### src/rtl/core_pkg.sv
// core_pkg: shared definitions for the 16-bit core's decode/issue stage.
//   - opcode constants 0..15 (12..15 are illegal)
//   - alusignals bit indices (one-hot ALU control word)
//   - FLAGS_REG: architectural register written by cmp
//   - instruction field offsets
//   - decode_t / decode_inst(): field extraction plus source/destination usage
package core_pkg;

    localparam int NALU      = 12;
    localparam int FLAGS_REG = 7;

    // Instruction field offsets
    localparam int OPC_LSB  = 12;
    localparam int RD_LSB   = 9;
    localparam int RS1_LSB  = 6;
    localparam int IMM_BIT  = 5;
    localparam int RS2_LSB  = 2;

    // Opcodes
    localparam logic [3:0] OP_ADD = 4'd0;
    localparam logic [3:0] OP_LD  = 4'd1;
    localparam logic [3:0] OP_ST  = 4'd2;
    localparam logic [3:0] OP_SUB = 4'd3;
    localparam logic [3:0] OP_MUL = 4'd4;
    localparam logic [3:0] OP_CMP = 4'd5;
    localparam logic [3:0] OP_MOV = 4'd6;
    localparam logic [3:0] OP_OR  = 4'd7;
    localparam logic [3:0] OP_AND = 4'd8;
    localparam logic [3:0] OP_NOT = 4'd9;
    localparam logic [3:0] OP_LSL = 4'd10;
    localparam logic [3:0] OP_LSR = 4'd11;
    localparam logic [3:0] OP_I12 = 4'd12;
    localparam logic [3:0] OP_I13 = 4'd13;
    localparam logic [3:0] OP_I14 = 4'd14;
    localparam logic [3:0] OP_I15 = 4'd15;

    // alusignals bit indices
    localparam int ALU_ADD = 0;
    localparam int ALU_LD  = 1;
    localparam int ALU_ST  = 2;
    localparam int ALU_SUB = 3;
    localparam int ALU_MUL = 4;
    localparam int ALU_CMP = 5;
    localparam int ALU_MOV = 6;
    localparam int ALU_OR  = 7;
    localparam int ALU_AND = 8;
    localparam int ALU_NOT = 9;
    localparam int ALU_LSL = 10;
    localparam int ALU_LSR = 11;

    typedef struct packed {
        logic [3:0] opc;
        logic       legal;
        logic [2:0] rd;
        logic [2:0] rs1;
        logic [2:0] rs2;
        logic       imm;
        logic [4:0] imm5;
        logic       use_rs1;
        logic       use_rs2;
        logic       use_rd;    // st reads rd as store data
        logic       has_dest;
        logic [2:0] dest;      // cmp always targets the flags register
    } decode_t;

    function automatic decode_t decode_inst(input logic [15:0] inst);
        decode_t d;
        d.opc      = inst[OPC_LSB +: 4];
        d.rd       = inst[RD_LSB +: 3];
        d.rs1      = inst[RS1_LSB +: 3];
        d.rs2      = inst[RS2_LSB +: 3];
        d.imm      = inst[IMM_BIT];
        d.imm5     = inst[4:0];
        d.legal    = (d.opc <= OP_LSR);
        d.use_rs1  = d.legal && (d.opc != OP_MOV);
        d.use_rs2  = d.legal && !d.imm && (d.opc != OP_NOT);
        d.use_rd   = d.legal && (d.opc == OP_ST);
        d.has_dest = d.legal && (d.opc != OP_ST);
        d.dest     = (d.opc == OP_CMP) ? 3'(FLAGS_REG) : d.rd;
        return d;
    endfunction

endpackage

### src/rtl/alu_issue_scoreboard.sv
// issue_scoreboard: per-register busy bits for ALU results in flight and the
// resulting issue stall.
//   clk, rst_n   : clock, async active-low reset (clears every busy bit)
//   src_mask     : one bit per register read by the presented instruction
//   dst_chk/dst  : presented instruction writes register dst (WAW check)
//   set_en       : instruction accepted this cycle; mark dst busy
//   wb_en/wb_rd  : writeback returning; clear busy[wb_rd] (a same-cycle set wins)
//   stall        : a used source or the destination is still busy
// Optional macro ALU_ISSUE_WB_BYPASS_EN: a register being written back this
// cycle is treated as free for the stall decision.
module issue_scoreboard #(
    parameter int NREGS = 8,
    parameter int RW    = 3
) (
    input  logic             clk,
    input  logic             rst_n,
    input  logic [NREGS-1:0] src_mask,
    input  logic             dst_chk,
    input  logic [RW-1:0]    dst,
    input  logic             set_en,
    input  logic             wb_en,
    input  logic [RW-1:0]    wb_rd,
    output logic             stall
);

    logic [NREGS-1:0] busy, busy_n, busy_eff, wb_hit;

    always_comb begin
        wb_hit = '0;
        for (int i = 0; i < NREGS; i++)
            wb_hit[i] = wb_en && (wb_rd == RW'(i));
    end

`ifdef ALU_ISSUE_WB_BYPASS_EN
    assign busy_eff = busy & ~wb_hit;
`else
    assign busy_eff = busy;
`endif

    assign stall = (|(src_mask & busy_eff)) || (dst_chk && busy_eff[dst]);

    always_comb begin
        busy_n = busy;
        for (int i = 0; i < NREGS; i++) begin
            if (wb_hit[i])
                busy_n[i] = 1'b0;
            if (set_en && (dst == RW'(i)))
                busy_n[i] = 1'b1;   // set after clear: set wins
        end
    end

    always_ff @(posedge clk or negedge rst_n) begin
        if (!rst_n)
            busy <= '0;
        else
            busy <= busy_n;
    end

endmodule

### src/rtl/alu_issue.sv
// alu_issue: decode/issue stage feeding the execute-stage ALU.
//   clk, rst_n        : clock, async active-low reset
//   inst_valid/inst   : instruction from fetch; inst_ready = accept this cycle
//   alusignals        : one-hot ALU control (0 on bubble)
//   op1/op2/immx      : operands / unextended imm5, isimmediate selects immx as B
//   st_data           : reg[rd] for st
//   issue_rd          : destination tag (7 for cmp)
//   issue_valid       : issue registers hold a real op
//   wb_en/wb_rd/wb_data : ALU writeback into the register file
//   illegal_op        : one-cycle pulse when opcode 12..15 is consumed
// Optional macro ALU_ISSUE_WB_BYPASS_EN: operands read wb_data when the source
// matches a same-cycle writeback, and that register no longer stalls.
module alu_issue
    import core_pkg::*;
#(
    parameter int NREGS = 8,
    parameter int XLEN  = 16
) (
    input  logic            clk,
    input  logic            rst_n,
    input  logic            inst_valid,
    input  logic [15:0]     inst,
    output logic            inst_ready,
    output logic [11:0]     alusignals,
    output logic [XLEN-1:0] op1,
    output logic [XLEN-1:0] op2,
    output logic [4:0]      immx,
    output logic            isimmediate,
    output logic [XLEN-1:0] st_data,
    output logic [2:0]      issue_rd,
    output logic            issue_valid,
    input  logic            wb_en,
    input  logic [2:0]      wb_rd,
    input  logic [XLEN-1:0] wb_data,
    output logic            illegal_op
);

    decode_t          d;
    logic [NREGS-1:0] src_mask;
    logic [11:0]      alu_dec;
    logic             stall, accept;
    logic [XLEN-1:0]  rf [NREGS];
    logic [XLEN-1:0]  rs1_val, rs2_val, rd_val;

    assign d = decode_inst(inst);

    always_comb begin
        src_mask = '0;
        if (d.use_rs1) src_mask[d.rs1] = 1'b1;
        if (d.use_rs2) src_mask[d.rs2] = 1'b1;
        if (d.use_rd)  src_mask[d.rd]  = 1'b1;
    end

    always_comb begin
        alu_dec = '0;
        case (d.opc)
            OP_ADD:  alu_dec[ALU_ADD] = 1'b1;
            OP_LD:   alu_dec[ALU_LD]  = 1'b1;
            OP_ST:   alu_dec[ALU_ST]  = 1'b1;
            OP_SUB:  alu_dec[ALU_SUB] = 1'b1;
            OP_MUL:  alu_dec[ALU_MUL] = 1'b1;
            OP_CMP:  alu_dec[ALU_CMP] = 1'b1;
            OP_MOV:  alu_dec[ALU_MOV] = 1'b1;
            OP_OR:   alu_dec[ALU_OR]  = 1'b1;
            OP_AND:  alu_dec[ALU_AND] = 1'b1;
            OP_NOT:  alu_dec[ALU_NOT] = 1'b1;
            OP_LSL:  alu_dec[ALU_LSL] = 1'b1;
            OP_LSR:  alu_dec[ALU_LSR] = 1'b1;
            default: alu_dec = '0;   // 12..15: illegal, bubble
        endcase
    end

    // Illegal opcodes decode with no sources and no destination, so they
    // never stall and never touch the scoreboard.
    issue_scoreboard #(.NREGS(NREGS), .RW(3)) u_sb (
        .clk      (clk),
        .rst_n    (rst_n),
        .src_mask (src_mask),
        .dst_chk  (d.has_dest),
        .dst      (d.dest),
        .set_en   (accept && d.has_dest),
        .wb_en    (wb_en),
        .wb_rd    (wb_rd),
        .stall    (stall)
    );

    assign inst_ready = !stall;
    assign accept     = inst_valid && inst_ready;

    // Register file: combinational read, written at the edge on writeback.
    always_comb begin
        rs1_val = rf[d.rs1];
        rs2_val = rf[d.rs2];
        rd_val  = rf[d.rd];
`ifdef ALU_ISSUE_WB_BYPASS_EN
        if (wb_en) begin
            if (wb_rd == d.rs1) rs1_val = wb_data;
            if (wb_rd == d.rs2) rs2_val = wb_data;
            if (wb_rd == d.rd)  rd_val  = wb_data;
        end
`endif
    end

    always_ff @(posedge clk or negedge rst_n) begin
        if (!rst_n) begin
            for (int i = 0; i < NREGS; i++)
                rf[i] <= '0;
        end else if (wb_en) begin
            rf[wb_rd] <= wb_data;
        end
    end

    // Issue registers: a bubble clears only alusignals/issue_valid; operand
    // fields hold so the ALU inputs do not toggle needlessly.
    always_ff @(posedge clk or negedge rst_n) begin
        if (!rst_n) begin
            alusignals  <= '0;
            issue_valid <= 1'b0;
            op1         <= '0;
            op2         <= '0;
            st_data     <= '0;
            immx        <= '0;
            isimmediate <= 1'b0;
            issue_rd    <= '0;
            illegal_op  <= 1'b0;
        end else begin
            illegal_op <= accept && !d.legal;
            if (accept && d.legal) begin
                alusignals  <= alu_dec;
                issue_valid <= 1'b1;
                op1         <= rs1_val;
                op2         <= rs2_val;
                st_data     <= rd_val;
                immx        <= d.imm5;
                isimmediate <= d.imm;
                issue_rd    <= d.dest;
            end else begin
                alusignals  <= '0;
                issue_valid <= 1'b0;
            end
        end
    end

endmodule
### config.mk
export PLATFORM = ihp-sg13g2
export DESIGN_NAME = alu_issue
export DESIGN_NICKNAME = d
export VERILOG_FILES = /design/src/rtl/core_pkg.sv /design/src/rtl/alu_issue_scoreboard.sv /design/src/rtl/alu_issue.sv
export SDC_FILE = /design/constraint.sdc
export NUM_CORES = 1
export LEC_CHECK = 0
export ABC_AREA = 1
export ABC_CLOCK_PERIOD_IN_PS = 1500
export BUFFER_PORTS_ARGS = -buffer_cell sg13g2_buf_1
export CAP_MARGIN = 20
export CELL_PAD_IN_SITES_DETAIL_PLACEMENT = 1
export CELL_PAD_IN_SITES_GLOBAL_PLACEMENT = 1
export CORE_MARGIN = 24
export CORE_UTILIZATION = 43
export CTS_CLUSTER_DIAMETER = 120
export CTS_CLUSTER_SIZE = 5
export DETAILED_ROUTE_END_ITERATION = 8
export GPL_TIMING_DRIVEN = 1
export HOLD_SLACK_MARGIN = 0.02
export PLACE_DENSITY_LB_ADDON = 0.1
export SLEW_MARGIN = 10
export SYNTH_ARGS = -nofsm -noshare
export SYNTH_HDL_FRONTEND = slang
export SYNTH_SLANG_ARGS = --single-unit
### constraint.sdc
create_clock -name clk -period 1.5 [get_ports clk]
set_input_delay 0.375 -clock clk [delete_from_list [all_inputs] [get_ports clk]]
set_output_delay 0.375 -clock clk [all_outputs]
set_load 0.03 [all_outputs]
==> out/qor.yml, run 1 <==
synth:
  synth_top_cell_by_area: "dfrbpq_1"
  seq_area_frac_synth: 0.534
  synth_comb_area_leader: "compound AO/OA/AOI/OAI gates"
  synth_top_area_frac: 0.534
  yosysMostFrequentCell: "nand2_1"
  synth_mux_area_frac: 0
  yosys.area_share.simple: 0.186
  yosysUniqueCellTypes: 26
  ys_ff_latch: 207
  syn_area_um2: 19000
  syn-num-nets: 1226
  ys.flop_type: "dfrbpq_1"
  synthTopCellsByCount: "nand2_1, o21ai_1, dfrbpq_1, a22oi_1, inv_1"
  synthCells: 1187
  synth-xor-area-share: 0
  synth_compound_area_frac: 0.217
  synth_warnings: 1
  syn_area_per_cell_um2: 16.0
  ys_top_cells_by_area: "dfrbpq_1, o21ai_1, nand2_1"
run_status:
  violations: "negative setup slack"
  status: "finished with violations"
global_routing:
  use_metal2: 0.253
  grt_pass1_wl_mm: 84.9
  track_usage: 0.112
  antenna_found_initial: 0
  grt_max_degree: 9
  metal4_usage: 0.00504
  busiest_layer: "Metal2"
  gr-total-overflow: 0
  use_metal3: 0.194
  grt_pass1_vias: 11120
power_and_ir_drop:
  p_sw_frac: 0.240
  combPwrFrac: 0.164
  total_power_mw: 20.6
  power.internal_mw: 15.7
  power.switching_mw: 4.96
  power_density_nw_per_um2: 829
  power_frac_clock: 0.348
  leakagePower_nw: 1160
  p_seq_frac: 0.488
  vdd_drop_max_v: 0.0294
critical_path:
  cp-start-kind: "input port"
  cp.required_ns: 1.12
  max_stage_delay_ns: 0.12
  reg2reg_from: "u_sb.busy[7]"
  r2r_end: "st_data[0]"
  reg2reg_depth: 12
  critPathSlowestCell: "buf_4"
  cp_cell_sequence: "buf_16, buf_2, nand3_1, buf_4, nand3_1, nand3_1, nand2_1, nand2_2, nor2_2, nand2_2, buf_2, nor2_2, buf_8"
  startpoint: "inst[14]"
  path_delay_family: "simple AND/OR/NAND/NOR gates"
  timing.critical_path.to: "inst_ready"
  critPathMostFrequentCell: "nand3_1"
  critPathKind: "in2out"
  crit_cells: 13
  cp.buffers_inverters: 5
  cp-end-kind: "output pin"
  regToRegSetupSlack_ns: 0.16
  cp_max_fo: 8
  arrival_ns: 1.34
drt:
  detail-route-antenna-nets: 0
  detail_route.iter0.violations: 727
  wl_per_cell_um: 37.4
  viasPerCell: 6.92
  drc: 0
  dr.pass1.iters: 5
  vias: 10688
  drt-total-wl_mm: 57.8
final_layout:
  regArea_um2: 10100
  fillers: 2765
  antenna_cells: 0
  finalNonFillerCells: 1545
  syn_to_final_growth_pct: 31.1
  multi_input_area_um2: 7860
  layout-drive-gt1-share: 0.150
  nets: 1579
timing:
  whs_ns: 0.236
  slew-limit-headroom: 0.849
  clock_skew_ns: 0.00654
  slew_violations: 0
  fin_crit_sh: 1.14
  period_minus_slack_ns: 1.72
  hold_violations: 0
  setup_violations: 79
  worst_slack_ns: -0.216
  clock.fmax_mhz: 583
  rsz0062_at_grt: "yes"
  max_slew.worst_pin.slew_ns: 0.379
  drv_fanout: 0
clocking:
  cts_root_buf: "buf_8"
  cts_tree: "built"
  cts_inserted_buffers: 51
  htree_levels: 3
  cts.path.max_buffers: 3
  clkLatencyLatePin_ns: 0.31
  cts_hold_buf: 0
  cts_num_sinks: 207
  clk_pin_slew_ns: 0.02
min_path:
  hold_class: "in2reg"
place:
  port_buffers: 110
  place.gp.congestion: 0.523
  dp_hpwl_mm: 42.6
  dp_slack_ns: -0.505
  placed_cells: 1462
floorplan:
  die-area_um2: 66600
  io_pins: 111
  initial_utilization: 0.443
  dieWidth_um: 258
  core_um2: 42800
  num_rows: 54
  die_h_um: 258
  nWellTaps: 0
flow_run:
  maxCapViolations: 0
## routing by layer
metal | vias to the layer above | wire, µm | share of wire
Metal5 | - | 354 | 0.0061
Metal4 | 29 | 3130 | 0.054
Metal3 | 471 | 27600 | 0.48
Metal2 | 5071 | 26800 | 0.46
Metal1 | 5117 | - | -
## cells in the final DEF (no fill, tap or decap), types with 3 or more instances in the layout
cell type    n
a21oi_1     42
nor2_1      43
nand4_1     10
o21ai_1    212
inv_2        4
a221oi_1    24
nand2_1    202
nand3_1     33
dfrbpq_1   207
buf_8       35
inv_4        5
buf_2       27
and2_1       3
buf_4       10
nor2b_1     10
buf_1      301
nand2_2     44
nor2_2      22
a22oi_1    133
inv_1       58
and4_1      30
buf_16      67
nor3_2      13
## power groups by stage
stage | clock [mW] | combinational, mW | sequential [mW]
floorplan | 0 | 1.26 | 10.4
global placement | 0 | 2.80 | 10.1
detailed placement | 0 | 2.89 | 10.1
CTS | 7.19 | 3.12 | 10.0
global route | 7.43 | 3.68 | 10.2
finish | 7.17 | 3.39 | 10.1
## registers in the layout, summed over array words and instances, names as in the netlist
name / cells
rf: 128
op1: 16
op2: 16
st_data: 16
alusignals: 12
u_sb.busy: 8
immx: 5
issue_rd: 3
illegal_op: 1
isimmediate: 1
issue_valid: 1
## worst min path at each step
stage	from	end	slack, ns	cells past startpoint
after floorplan	u_sb.busy[6]	u_sb.busy[6]	0.28	2
after global placement	immx[4]	immx[4]	0.28	2
after detailed placement	op2[6]	op2[6]	0.28	2
after CTS	wb_data[9]	rf[9]	0.21	3
after global routing	inst[0]	immx[0]	0.22	3
final	wb_data[9]	rf[9]	0.24	3
## layout make-up
class | instances | area share
clock buffer | 58 | 0.0970
inverter | 69 | 0.0175
multi-input combinational | 829 | 0.316
sequential | 207 | 0.408
timing repair buffer | 382 | 0.162
## cells by family after synthesis
group / Yosys count
and+or+nand+nor: 416
DFF: 207
AOI/OAI and AO/OA: 413
buffers and inverters: 151
## worst min-delay path, delay by kind of cell
kind	cells	cell delay, ns
buffers and inverters	1	0.06
and+or+nand+nor	1	0.04
AOI/OAI and AO/OA	1	0.04
## per-stage QoR
| step | setup TNS, ns | util | instance area, µm² |
|---|---|---|---|
| finish | -10.04 | 0.581 | 24900 |
| global placement | -31.93 | 0.496 | 21200 |
| detailed placement | -34.98 | 0.496 | 21200 |
| CTS | -0.355 | 0.567 | 24300 |
| floorplan | -2.66 | - | 19100 |
| global route | -15.97 | 0.581 | 24900 |
## repair_timing
item,in CTS,in global routing
setup endpoints to repair,75,79
endpoints found under the hold margin,0,0
pin swaps,25,36
resized for setup,54,77
gates cloned,0,0
setup buffers,38,8
(Power assumes the default switching activity.)
==> inputs of run 2 (changes only) <==
ABC_CLOCK_PERIOD_IN_PS = 1450   (was 1500)
clock period = 1.45 ns   (was 1.5 ns; I/O delays follow)
==> run 2 against run 1 <==
Net effect: the flow still finishes with violations (negative setup slack); highest routed layer unchanged; non-clock buffer count decreased by 6; first-iteration DRC count increased by 23%; final cell count decreased by 0.39%; core utilization increased by 0.40 points; cell area increased by 0.69%; clock power increased by 4.0%; via count increased by 0.68%.
==> out/qor.yml, run 2 (synthesis gave the netlist of run 1 again) <==
run_status:
  status: "finished with violations"
  violations: "negative setup slack"
timing:
  slew-limit-headroom: 0.864  # +0.0146
  max_slew.worst_pin.slew_ns: 0.342  # -0.0365 ns
  slew_violations: 0  # unchanged
  clock.fmax_mhz: 578
  setup_violations: 80  # +1.3%
  hold_violations: 0  # unchanged
  fin_crit_sh: 1.19
  setup-tns-final_ns: -13.13  # -3.09 ns
  drv_fanout: 0  # unchanged
  period_minus_slack_ns: 1.73
  worst_slack_ns: -0.280  # -0.0639 ns
  clock_skew_ns: 0.0134  # +0.00685 ns
  rsz0062_at_grt: "yes"
flow_run:
  maxCapViolations: 0  # unchanged
power_and_ir_drop:
  leakagePower_nw: 1170  # +0.23%
  power_density_nw_per_um2: 860  # +3.8%
  combPwrFrac: 0.169  # +0.005
  p_sw_frac: 0.244  # +0.00371
  power.switching_mw: 5.26  # +6.1%
  power.internal_mw: 16.3  # +4.0%
  p_seq_frac: 0.485  # -0.003
  vdd_drop_max_v: 0.0100  # -66%
  power_frac_clock: 0.346  # -0.002
place:
  place.gp.congestion: 0.535  # +2.3%
  dp_hpwl_mm: 42.8  # +0.53%
  dp_slack_ns: -0.545  # -0.0401 ns
  port_buffers: 110  # unchanged
floorplan:
  dieWidth_um: 258  # unchanged
  die-area_um2: 66600  # unchanged
  num_rows: 54  # unchanged
  die_h_um: 258  # unchanged
  io_pins: 111  # unchanged
  core_um2: 42800  # unchanged
  initial_utilization: 0.443  # unchanged
  nWellTaps: 0  # unchanged
critical_path:
  timing.critical_path.to: "inst_ready"
  critPathKind: "in2out"
  r2r_end: "op2[7]"
  cp-start-kind: "input port"
  cp_cell_sequence: "buf_16, inv_8, nor2_2, buf_1, nand2_2, o21ai_1, nand2_1, nand2_1, nor2b_1, nand2_1, nor2b_2, buf_1, nor2_2, buf_8"
  path_delay_family: "simple AND/OR/NAND/NOR gates"
  cp.required_ns: 1.09  # -0.03 ns
  critPathMostFrequentCell: "nand2_1"
  crit_cells: 14  # +1
  critPathSlowestCell: "nand2_2"
  cp.buffers_inverters: 5  # unchanged
  max_stage_delay_ns: 0.11  # about the same
  regToRegSetupSlack_ns: 0.04  # -0.12 ns
  cp-end-kind: "output pin"
  reg2reg_from: "u_sb.busy[1]"
  startpoint: "inst[12]"
  cp_max_fo: 6  # -2
  reg2reg_depth: 12  # unchanged
  arrival_ns: 1.37  # +0.03 ns
final_layout:
  layout_common_cells: "buf_1, o21ai_1, dfrbpq_1"
  largest_register_ffs: 128  # unchanged
  regMostFlops: "rf"
  nets: 1573  # -0.38%
  syn_to_final_growth_pct: 32.0
  layout-drive-gt1-share: 0.162  # +0.0129
  layout.cells.most_common: "buf_1"
  antenna_cells: 0  # unchanged
clocking:
  clk_pin_slew_ns: 0.02  # about the same
  cts_inserted_buffers: 51  # unchanged
  cts.path.max_buffers: 3  # unchanged
  htree_levels: 3  # unchanged
  cts_hold_buf: 0  # unchanged
  cts_num_sinks: 207  # unchanged
  clkLatencyLatePin_ns: 0.33  # +0.02 ns
  cts_tree: "built"
  cts_root_buf: "buf_8"
drt:
  drc: 0  # unchanged
  detail_route.iter0.violations: 897  # +23%
  drt-total-wl_mm: 58.3  # +0.84%
  wl_per_cell_um: 37.9  # +1.2%
  viasPerCell: 6.99  # +1.1%
  vias: 10761  # +0.68%
  dr.pass1.iters: 5  # unchanged
  detail-route-antenna-nets: 0  # unchanged
global_routing:
  track_usage: 0.113  # +0.00140
  gr-total-overflow: 0  # unchanged
  antenna_found_initial: 0  # unchanged
  grt_pass1_wl_mm: 85.7  # +0.94%
  grt_max_degree: 9  # unchanged
  grt_pass1_vias: 11210  # +0.81%
min_path:
  hold_class: "in2reg"
  worstHoldPathCells: 3  # unchanged
-- run 2: tightest hold or removal path, cell delays in order --
cell,delay (ns)
buf_1,0.06
nand2_1,0.04
o21ai_1,0.04
-- run 2: routing by layer --
layer / routed length [µm] / GRT usage
Metal4: 2880 / 0.00622
Metal2: 27100 / 0.257
Metal3: 28100 / 0.195
Metal5: 305 / 0.000783
-- run 2: repair_timing --
item	in CTS	in global routing
setup buffers	13	11
pin swaps	40	15
setup endpoints to repair	79	79
hold endpoints to repair	0	0
resized for setup	82	53
-- run 2: worst min-delay path by stage --
stage | start | end | slack [ns]
floorplan | u_sb.busy[6] | u_sb.busy[6] | 0.28
global placement | st_data[9] | st_data[9] | 0.27
detailed placement | op1[15] | op1[15] | 0.28
CTS | inst[1] | immx[1] | 0.20
global route | wb_data[4] | rf[4] | 0.21
finish | wb_data[9] | rf[9] | 0.22
-- run 2: metrics by stage --
| step | util | cells | hold WS [ns] | power [mW] | area, µm² |
|---|---|---|---|---|---|
| after floorplan | - | 1187 | 0.280 | 12.0 | 19100 |
| after detailed placement | 0.501 | 1462 | 0.281 | 13.5 | 21400 |
| after CTS | 0.577 | 1533 | 0.197 | 21.3 | 24700 |
| after global placement | 0.501 | 1461 | 0.275 | 13.4 | 21400 |
| after global routing | 0.585 | 1539 | 0.211 | 22.2 | 25000 |
| final | 0.585 | 1539 | 0.217 | 21.6 | 25000 |
-- run 2: power by group through the flow --
stage | combinational [mW] | sequential [mW] | clock, mW
after floorplan | 1.30 | 10.7 | 0
after global placement | 2.98 | 10.4 | 0
after detailed placement | 3.06 | 10.4 | 0
after CTS | 3.44 | 10.4 | 7.47
after global routing | 3.94 | 10.6 | 7.71
final | 3.64 | 10.5 | 7.46
-- run 2: layout make-up --
class | count | area (µm²)
Timing Repair Buffer | 376 | 4190
Multi-Input combinational cell | 829 | 7870
Fill cell | 2718 | 17800
Clock buffer | 58 | 2410
Inverter | 69 | 434
Sequential cell | 207 | 10100
==> inputs of run 3 (changes only) <==
ABC_CLOCK_PERIOD_IN_PS = 2000   (was 1450)
CORE_UTILIZATION = 51   (was 43)
clock period = 2 ns   (was 1.45 ns; I/O delays follow)
==> run 3 against run 2 <==
Net effect: the flow now finishes without violations; first-iteration DRC count up 15%; critical path type unchanged; via count about the same; sequential power shrank 28%; routed wire length fell by 3.2%; cell area decreased by 6.5%; register-to-register slack better by 0.47 ns.
==> out/qor.yml, run 3 (synthesis gave the netlist of run 1 again) <==
final_layout:
  layout-drive-gt1-share: 0.101  # -0.0616
  finalNonFillerCells: 1507  # -2.1%
  layout.cells.most_common: "buf_1"
  fillers: 2338  # -14%
  syn_to_final_growth_pct: 23.4
  layout_common_cells: "buf_1, nand2_1, o21ai_1"
  antenna_cells: 0  # unchanged
  post-route-cell-area_um2: 23400  # -6.5%
  largest_register_ffs: 128  # unchanged
  postLayoutCoreUtil: 0.644  # +0.0585
  regMostFlops: "rf"
  nets: 1541  # -2.0%
clocking:
  cts_hold_buf: 0  # unchanged
  cts_num_sinks: 207  # unchanged
  clkLatencyLatePin_ns: 0.32  # about the same
  cts_root_buf: "buf_8"
  htree_levels: 3  # unchanged
  cts_tree: "built"
  clk_pin_slew_ns: 0.02  # about the same
  cts_inserted_buffers: 51  # unchanged
  cts.path.max_buffers: 3  # unchanged
critical_path:
  timing.critical_path.to: "inst_ready"
  critPathKind: "in2out"
  arrival_ns: 1.45  # +0.08 ns
  path_delay_family: "simple AND/OR/NAND/NOR gates"
  critPathSlowestCell: "nand2_2"
  regToRegSetupSlack_ns: 0.51  # +0.47 ns
  cp.buffers_inverters: 3  # -2
  cp.required_ns: 1.50  # +0.41 ns
  crit_cells: 12  # -2
  reg2reg_depth: 14  # +2
  max_stage_delay_ns: 0.14  # +0.03 ns
  r2r_end: "issue_rd[2]"
  cp-end-kind: "output pin"
  cp_cell_sequence: "buf_8, buf_8, nor2_2, nand2_2, nand3_1, nand3_1, nand2_1, nand2_2, nor2_2, nand2_2, nor2_2, buf_8"
  reg2reg_from: "u_sb.busy[4]"
  cp-start-kind: "input port"
  startpoint: "inst[14]"
  cp_max_fo: 8  # +2
drt:
  wl_per_cell_um: 37.5  # -1.1%
  drc: 0  # unchanged
  viasPerCell: 7.14  # +2.1%
  detail_route.iter0.violations: 1036  # +15%
  vias: 10754  # -0.065%
  dr.pass1.iters: 5  # unchanged
  drt-total-wl_mm: 56.5  # -3.2%
  detail-route-antenna-nets: 0  # unchanged
power_and_ir_drop:
  p_seq_frac: 0.499  # +0.014
  power_frac_clock: 0.356  # +0.010
  power.internal_mw: 11.5  # -30%
  combPwrFrac: 0.145  # -0.024
  power.switching_mw: 3.65  # -31%
  leakagePower_nw: 818  # -30%
  power_density_nw_per_um2: 646  # -25%
  vdd_drop_max_v: 0.0132  # +31%
  p_sw_frac: 0.241  # -0.00290
timing:
  fin_crit_sh: 0.973
  period_minus_slack_ns: 1.95
  setup-tns-final_ns: 0  # +13.13 ns
  setup_violations: 0  # -100%
  hold_violations: 0  # unchanged
  drv_fanout: 0  # unchanged
  slew_violations: 0  # unchanged
  clock_skew_ns: 0.00902  # -0.00438 ns
  whs_ns: 0.285  # +0.0682 ns
  slew-limit-headroom: 0.818  # -0.0451
  max_slew.worst_pin.slew_ns: 0.455  # +0.113 ns
  clock.fmax_mhz: 514
global_routing:
  grt_pass1_wl_mm: 84.9  # -0.96%
  grt_pass1_vias: 11031  # -1.6%
  grt_max_degree: 9  # unchanged
  gr-total-overflow: 0  # unchanged
  track_usage: 0.127  # +0.0138
  antenna_found_initial: 0  # unchanged
flow_run:
  maxCapViolations: 0  # unchanged
run_status:
  status: "completed"
floorplan:
  initial_utilization: 0.522  # +0.0784
  die-area_um2: 58000  # -13%
  nWellTaps: 0  # unchanged
  core_um2: 36400  # -15%
  num_rows: 50  # -7.4%
  io_pins: 111  # unchanged
  dieWidth_um: 241  # -6.7%
  die_h_um: 241  # -6.7%
place:
  placed_cells: 1429  # -2.3%
  dpl_cell_area_um2: 20700  # -3.4%
  dp_hpwl_mm: 41.7  # -2.6%
  port_buffers: 110  # unchanged
  place.gp.congestion: 0.553  # +3.3%
min_path:
  worstHoldPathCells: 2  # -1
  hold_class: "reg2reg"
run 3: cell type report:
type,instances,area [µm²],area share
Clock buffer,58,2410,0.103
Inverter,69,408,0.0174
Multi-Input combinational cell,829,7700,0.329
Sequential cell,207,10100,0.433
Timing Repair Buffer,344,2750,0.118
run 3: stage by stage:
step	worst slack [ns]	power [mW]
global route	-0.00647	15.6
finish	0.0535	15.1
CTS	0.00684	15.1
floorplan	0.191	8.69
detailed placement	-0.178	9.66
global placement	0.00687	9.57
run 3: repair_timing:
action | 4_1_cts | 5_1_grt
pin swaps | 5 | 10
endpoints found under the hold margin | 0 | 0
setup buffers | 24 | 5
gates resized for setup | 5 | 25
endpoints found under the setup margin | 1 | 22
run 3: worst reg2reg max path: cells and delay by family, from the launching register on:
family	cells	stage delay, ns
buf+inv	5	0.51
flops	1	0.23
simple gates	8	0.56
compound gates	1	0.06
run 3: metal layers:
layer | global-route usage | vias to the layer above | wire length (µm)
Metal5 | 0 | - | 118
Metal4 | 0.00906 | 16 | 3310
Metal3 | 0.214 | 514 | 26700
Metal1 | - | 5043 | -
Metal2 | 0.294 | 5181 | 26400
run 3: worst min path at each step:
stage	start	to
after floorplan	u_sb.busy[6]	u_sb.busy[6]
after global placement	op2[5]	op2[5]
after detailed placement	st_data[9]	st_data[9]
after CTS	st_data[9]	st_data[9]
after global routing	op1[2]	op1[2]
final	st_data[9]	st_data[9]
run 3: power groups by stage:
stage               sequential (mW)  clock (mW)  combinational (mW)
floorplan                      7.76           0               0.926
global placement               7.53           0                2.04
detailed placement             7.55           0                2.12
CTS                            7.53        5.36                2.18
global route                   7.63        5.55                2.40
finish                         7.55        5.38                2.19
